--- config.mk ---
export PLATFORM = ihp-sg13g2
export DESIGN_NAME = rsa_byte_ctrl
export DESIGN_NICKNAME = d
export VERILOG_FILES = /design/src/rtl/rsa_byte_ctrl_pkg.sv /design/src/rtl/rsa_byte_shreg.sv /design/src/rtl/rsa_byte_ctrl.sv
export SDC_FILE = /design/constraint.sdc
export NUM_CORES = 2
export LEC_CHECK = 0
export BUFFER_PORTS_ARGS = -buffer_cell sg13g2_buf_2
export CORE_ASPECT_RATIO = 1.1
export CORE_MARGIN = 22
export CORE_UTILIZATION = 35
export DETAILED_ROUTE_END_ITERATION = 8
export PLACE_DENSITY = 0.65
export SYNTH_ARGS = -nofsm -noshare
export SYNTH_HDL_FRONTEND = slang
export SYNTH_HIERARCHICAL = 1
export SYNTH_SLANG_ARGS = --single-unit
--- constraint.sdc ---
create_clock -name clk -period 6.2 [get_ports clk]
set_input_delay 0.93 -clock clk [delete_from_list [all_inputs] [get_ports clk]]
set_output_delay 0.93 -clock clk [all_outputs]
set_load 0.1 [all_outputs]
--- src/rtl/rsa_byte_ctrl_pkg.sv ---
// Shared constants and state encoding for the RSA byte-stream front end.
package rsa_byte_ctrl_pkg;

    localparam int unsigned BYTE_W   = 8;
    localparam int unsigned OP_WIDTH = 256;
    localparam int unsigned NBYTES   = OP_WIDTH / BYTE_W;

    localparam logic [2:0] ST_LOAD_N = 3'd0;
    localparam logic [2:0] ST_LOAD_E = 3'd1;
    localparam logic [2:0] ST_LOAD_M = 3'd2;
    localparam logic [2:0] ST_START  = 3'd3;
    localparam logic [2:0] ST_HOLD   = 3'd4;
    localparam logic [2:0] ST_WAIT   = 3'd5;
    localparam logic [2:0] ST_SEND   = 3'd6;

    function automatic logic is_load_state(input logic [2:0] s);
        return (s == ST_LOAD_N) || (s == ST_LOAD_E) || (s == ST_LOAD_M);
    endfunction

endpackage

--- src/rtl/rsa_byte_shreg.sv ---
// WIDTH-bit register that shifts a byte in at the LSB end, with an optional
// parallel load (parallel load wins when both are requested).
module rsa_byte_shreg
    import rsa_byte_ctrl_pkg::*;
#(
    parameter int WIDTH = OP_WIDTH
) (
    input  logic             clk,
    input  logic             rst,
    input  logic             shift_en,
    input  logic [7:0]       byte_in,
    input  logic             load_en,
    input  logic [WIDTH-1:0] load_data,
    output logic [WIDTH-1:0] q
);

    always_ff @(posedge clk or posedge rst) begin
        if (rst) begin
            q <= '0;
        end else if (load_en) begin
            q <= load_data;
        end else if (shift_en) begin
            q <= {q[WIDTH-BYTE_W-1:0], byte_in};
        end
    end

endmodule

--- src/rtl/rsa_byte_ctrl.sv ---
// Byte-stream front end for the modular-exponentiation core: loads N, e, M
// big-endian, starts the core, streams S back. KEY_REUSE_EN keeps N/e loaded.
module rsa_byte_ctrl
    import rsa_byte_ctrl_pkg::*;
#(
    parameter int WIDTH = OP_WIDTH
) (
    input  logic             clk,
    input  logic             rst,
    input  logic [7:0]       in_data,
    input  logic             in_valid,
    output logic             in_ready,
    output logic [7:0]       out_data,
    output logic             out_valid,
    input  logic             out_ready,
    output logic             core_start,
    input  logic             core_ready,
    output logic [WIDTH-1:0] core_N,
    output logic [WIDTH-1:0] core_e,
    output logic [WIDTH-1:0] core_M,
    input  logic [WIDTH-1:0] core_S,
    output logic             busy,
    output logic [2:0]       state_dbg
);

    localparam int NB    = WIDTH / BYTE_W;
    localparam int CNT_W = (NB > 1) ? $clog2(NB) : 1;
    localparam logic [CNT_W-1:0] CNT_LAST = CNT_W'(NB - 1);

`ifdef KEY_REUSE_EN
    localparam logic [2:0] ST_AFTER_SEND = ST_LOAD_M;
`else
    localparam logic [2:0] ST_AFTER_SEND = ST_LOAD_N;
`endif

    logic [2:0]       state;
    logic [CNT_W-1:0] cnt;
    logic [WIDTH-1:0] s_q;
    logic             in_fire;
    logic             out_fire;
    logic             cnt_last;

    // Both byte ports: a byte moves on a clock edge where valid && ready;
    // the sender holds data stable until then, the receiver may stall freely.
    assign in_ready  = is_load_state(state);
    assign in_fire   = in_valid && in_ready;
    assign out_valid = (state == ST_SEND);
    assign out_fire  = out_valid && out_ready;
    assign out_data  = s_q[WIDTH-1 -: BYTE_W];
    assign cnt_last  = (cnt == CNT_LAST);
    assign state_dbg = state;

    always_ff @(posedge clk or posedge rst) begin
        if (rst) begin
            state      <= ST_LOAD_N;
            cnt        <= '0;
            core_start <= 1'b0;
            busy       <= 1'b0;
        end else begin
            case (state)
                ST_LOAD_N, ST_LOAD_E, ST_LOAD_M: begin
                    if (in_fire) begin
                        if (cnt_last) begin
                            cnt <= '0;
                            if (state == ST_LOAD_N) begin
                                state <= ST_LOAD_E;
                            end else if (state == ST_LOAD_E) begin
                                state <= ST_LOAD_M;
                            end else begin
                                // Registered start so it is high exactly during START.
                                state      <= ST_START;
                                core_start <= 1'b1;
                                busy       <= 1'b1;
                            end
                        end else begin
                            cnt <= cnt + 1'b1;
                        end
                    end
                end
                ST_START: begin
                    core_start <= 1'b0;
                    state      <= ST_HOLD;
                end
                // The core's ready is registered and still reads 1 here.
                ST_HOLD: state <= ST_WAIT;
                ST_WAIT: begin
                    if (core_ready) begin
                        state <= ST_SEND;
                    end
                end
                ST_SEND: begin
                    if (out_fire) begin
                        if (cnt_last) begin
                            cnt   <= '0;
                            busy  <= 1'b0;
                            state <= ST_AFTER_SEND;
                        end else begin
                            cnt <= cnt + 1'b1;
                        end
                    end
                end
                default: begin
                    state      <= ST_LOAD_N;
                    cnt        <= '0;
                    core_start <= 1'b0;
                    busy       <= 1'b0;
                end
            endcase
        end
    end

    rsa_byte_shreg #(.WIDTH(WIDTH)) u_n_reg (
        .clk       (clk),
        .rst       (rst),
        .shift_en  (in_fire && (state == ST_LOAD_N)),
        .byte_in   (in_data),
        .load_en   (1'b0),
        .load_data ('0),
        .q         (core_N)
    );

    rsa_byte_shreg #(.WIDTH(WIDTH)) u_e_reg (
        .clk       (clk),
        .rst       (rst),
        .shift_en  (in_fire && (state == ST_LOAD_E)),
        .byte_in   (in_data),
        .load_en   (1'b0),
        .load_data ('0),
        .q         (core_e)
    );

    rsa_byte_shreg #(.WIDTH(WIDTH)) u_m_reg (
        .clk       (clk),
        .rst       (rst),
        .shift_en  (in_fire && (state == ST_LOAD_M)),
        .byte_in   (in_data),
        .load_en   (1'b0),
        .load_data ('0),
        .q         (core_M)
    );

    // Result register: captured once from the core, then drained MSB byte first.
    rsa_byte_shreg #(.WIDTH(WIDTH)) u_s_reg (
        .clk       (clk),
        .rst       (rst),
        .shift_en  (out_fire),
        .byte_in   (8'h00),
        .load_en   ((state == ST_WAIT) && core_ready),
        .load_data (core_S),
        .q         (s_q)
    );

endmodule

# After elaboration in Yosys (flattened, before gate mapping)
# Cells that the tools add are included.
# op_classes
addsub	1
eq_ne	14
n_mux	22
n_bitwise	2
n_reduce_logical	17
# ops
operator	count
$mux W256	2
$mux W3	5
$mux W5	3
$pmux W3 S5	1
$pmux W5 S3	1
$ne A2 B2 Y1 const B	5
$reduce_and A5 Y1	2
$eq A3 B3 Y1 const B	3
$reduce_or A3 Y1	3
$mux W1	7
$reduce_and A7 Y1	1
$eq A3 B2 Y1 const B	2
$logic_and A1 B1 Y1	6
$add A5 B1 Y5 const B	1
$eq A5 B5 Y1 const B	1
$ne A2 B1 Y1 const B	2
$eq A3 B1 Y1 const B	1
$logic_not A3 Y1	1
$pmux W1 S3	1
$reduce_and A3 Y1	1
$logic_or A1 B1 Y1	2
$mux W2	1
$not A1 Y1	2
$pmux W1 S2	1
$reduce_bool A2 Y1	1
# word_totals
reg_bits	1034
input_bits	269
word_cells	64

# Longest topological paths before layout
# logic_depth
ltp_word	6
mapped_depth	9
ltp_nobuf	5

# By module
# Netlist, hierarchy kept.
# by_module_without_submodules
module	instances	cells_each	area_each_um2	seq_area_each_um2
rsa_byte_shreg	4	827	23509.2	12541.1
rsa_byte_ctrl	1	78	1150.3	489.9

# Worst setup path after synthesis
# No wires, ideal clock.
# synth_timing
path_type	reg-to-output
start	reg state[1] (netlist: state_dbg[1])
end	out out_valid
arrival_ns	1.726
path_slack_ns	3.544
stages_incl_launch_ff	4
path_buffers	1
cell_sequence	dfrbpq_1 -> buf_4 -> inv_1 -> nor3_1
# synth_between
elab_chain_len	1
# synth_lines
item	line	source
start, declared	rsa_byte_ctrl.sv:36	logic [2:0] state;
start signal, assigned	rsa_byte_ctrl.sv:55	state <= ST_LOAD_N;
start signal, assigned	rsa_byte_ctrl.sv:66	state <= ST_LOAD_E;
start signal, assigned	rsa_byte_ctrl.sv:68	state <= ST_LOAD_M;
$eq A3 B3 Y1	rsa_byte_ctrl.sv:47	assign out_valid = (state == ST_SEND);
end, declared	rsa_byte_ctrl.sv:14	output logic out_valid,
# Every way passes these cells.

# Final worst setup path
# layout_timing
start	in in_valid
end	reg u_e_reg.q[102]
# layout_between
elab_chain_len	2
# layout_lines
item	line	source
start, declared	rsa_byte_ctrl.sv:11	input logic in_valid,
$logic_and A1 B1 Y1	rsa_byte_ctrl.sv:46	assign in_fire = in_valid && in_ready;
$logic_and A1 B1 Y1	rsa_byte_ctrl.sv:125	.shift_en (in_fire && (state == ST_LOAD_E)),
end signal, assigned	rsa_byte_shreg.sv:21	q <= load_data;
end signal, assigned	rsa_byte_shreg.sv:23	q <= {q[WIDTH-BYTE_W-1:0], byte_in};
end, declared	rsa_byte_shreg.sv:14	output logic [WIDTH-1:0] q
# Every way passes these cells.
# A chain may end at the register's enable or synchronous reset.

==> impl_results.md <==
- Status: finished, violations left
- Failing checks: max-fanout violations
- Core area: 0.2704 sq mm
- Most used cell, CP: buf_1
- Final Max Slew Viols: 0
- Setup TNS: 0 ns
- TritonCTS buffer count: roughly 180
- Drt drc: 0
- CP endpoint kind: flop
- Worst-path fanout max: 8
- DPL Wire Length: 179300 microns
- Deepest clock path buffer count: 4
- Top cell family by delay on the critical path: buffers and inverters
- Final Cycle Share: 0.4364
- Worst Tran Pin Value: 0.8232 ns
- Max Clock Skew: 0.01498 ns
- Synth area leader: dfrbpq_1
- Post-synthesis register bit count: just over 1000
- Worst vdd ir: 5.950 mV
- Place WS: 2.910 ns
- Vias/cell: 5.789
- P_leak: 10600 nW
- Most common cell in the netlist: mux2_1
- Post-synth top flop: dfrbpq_1
- Initial Util: 0.3520
- Post-Synthesis Cell Area: 0.09519 sq mm
- Routability Congestion: 0.6191
- Metal2 usage: 0.2053
- Clk pin slew, worst setup/hold paths: 0.02 ns
- Slowest-stage cell, CP: nor2_1
- Endpoints failing hold: 0
- Clock Tree Root: buf_16
- FMAX: 369.6 MHz
- Register area share after synthesis: 0.5322
- ANT nets after route: 0
- Layout area overhead: 20.42%
- # setup viols final: 0
- Die Width: roughly 540 microns
- Global routing Metal4 resource utilization: 0.0002822
- I/O pins: between 1000 and 1500
- Post-CTS setup buffer count: 0
- Final setup margin: approximately 3.5 ns
- Crit path time final: 2.706 ns
- First-pass GRT wire length: between 300000 and 400000 microns
- Worst slew margin: 0.6717
- Post-synth top area share: 0.5322
- Via Count: 32050
- Die ar.: 0.3198 sq mm
- Core Util, Final: 0.4239
- Top cells by area, synth: dfrbpq_1, mux2_1, buf_16
- Worst-Skew Late Latency: 0.43 ns
- Post-Layout Cell Count: 5536
- Synth Instances: 3386
- Row count: between 100 and 150
- Total global routing overflow: 0
- Vias in the first global route: 34560
- DR WL Metal3: 107600 microns
- Drt pass-1 iters: 5
- Worst endpoint required time: around 6.5 ns
- Tap Count: 0
- Total Nets Final: approximately 5800
- WS Path Type: in -> reg
- DR iter-0 viols: 1446
- Wl on Metal2: between 100000 and 150000 microns
- Avg Cell Area, Syn: between 20 and 30 sq um
- CTS Sinks: 1034
- Post-synth top cells: mux2_1, dfrbpq_1, buf_16
- Buffers & Inverters on Critical Path: 5
- Max-fanout violation count: 1
- Worst Hold Class: reg -> reg
- Syn. warnings: 7
- Layout cell share with drive strength beyond 1: 0.2247
- Dpl cells: 5354
- Arr. time, crit path: 3.02 ns
- Top Usage Layer GRT: Metal2
- Gr usage total: 0.08838
- Critical-path cell list: buf_2, nand2b_1, nor2_1, buf_1, buf_1, buf_1, buf_1, mux2_1, mux2_1
- Resize count post-CTS: 0
- CTS tree: done
- Distinct cells, synth: 25
- Routing usage on Metal3: 0.1524
- Die height: about 600 microns
- Pin count of the biggest net entering global routing: between 200 and 300
- N_diodes: 0
- Initial antenna violation count: 0
- Max-Cap Viols: 0
- H-tree levels: 5
- Final wirelength: 226200 microns
- Power Density: 241.0 mW/mm^2
- DR WL/cell: 40.87 microns
- Metal4 WL post-DR: 1952 microns
- Hold buffers post-CTS: 0
- RSZ-0062 raised after global routing: false
- Max incr delay on CP: 0.48 ns
- IO Port Bufs: around 1100
- CP startpoint kind: input port
## flip-flops by register name, summed over array words and instances, names as in the netlist
name        flops
u_e_reg/q     256
u_m_reg/q     256
u_n_reg/q     256
u_s_reg/q     256
cnt             5
state_dbg       3
busy            1
core_start      1
## final cells by class
type	count	area [sq um]
Inverter	8	43.55
Multi-Input combinational cell	2107	37720
Tie cell	779	5654
Sequential cell	1034	50650
Fill cell	15570	155800
Timing Repair Buffer	1426	12290
Clock buffer	182	8256
## cells by family (layout without fill, tap and decap cells)
| logic type | count (synthesis) | in the layout | synth area share |
|---|---|---|---|
| multiplexers | 2050 | 2050 | 0.3908 |
| flip-flops | 1034 | 1034 | 0.5322 |
| buffers and inverters | 244 | 1616 | 0.07148 |
| AND/OR/NAND/NOR | 39 | 39 | 0.003774 |
| AO/OA/AOI/OAI | 18 | 18 | 0.001753 |
| other | 1 | 779 | 0.00007625 |
## power breakdown
| part | switching, mW | internal (mW) | total [mW] |
|---|---|---|---|
| Sequential | 1.05 | 11.4 | 12.5 |
| Combinational | 5.51 | 3.20 | 8.71 |
| Clock | 2.14 | 4.27 | 6.42 |
| Total | 8.70 | 18.9 | 27.6 |
## routing by layer
layer	part of all wire	vias to the layer above
Metal2	0.52	15040
Metal5	0	-
Metal1	-	16780
Metal4	0.0086	0
Metal3	0.48	236
## cells in the final DEF (no fill, tap or decap), drive strengths merged
master,instances
nor3,6
a22oi,2
nand2,7
nand4,1
nor2,5
inv,8
buf,1608
mux2,2050
nor2b,5
and3,3
or2,1
dfrbpq,1034
and4,1
o21ai,10
a21oi,6
or4,1
tielo,779
and2,2
nand3,3
nor4,1
nand2b,3
## tightest hold or removal path: cells and delay by family, from the launching register on
kind / cells / cell delay, ns
simple gates: 1 / 0.04
flops: 1 / 0.18
compound gates: 1 / 0.04
## path summary, 6_finish.rpt
| path | start | end | slack (ns) | cells past startpoint |
|---|---|---|---|---|
| worst max-delay path | in_valid | u_e_reg/q[102] | 3.49 | 9 |
| min in group asynchronous | rst | cnt[3] | 0.96 | 2 |
| worst min register to register | busy | busy | 0.30 | 2 |
| worst min-delay path | busy | busy | 0.30 | 2 |
| max in group asynchronous | rst | u_m_reg/q[73] | 3.81 | 7 |
| worst max register to register | state_dbg[0] | u_s_reg/q[134] | 3.65 | 10 |
## stage by stage
| stage | hold WS, ns | power, mW | area, sq um |
|---|---|---|---|
| floorplan | 0.2865 | 19.84 | 100800 |
| detailed placement | 0.2864 | 21.25 | 106400 |
| finish | 0.2973 | 27.62 | 114600 |
| CTS | 0.2956 | 27.74 | 114600 |
| global placement | 0.2716 | 21.16 | 106400 |
| global route | 0.3070 | 28.60 | 114600 |
(Power assumes the default switching activity.)
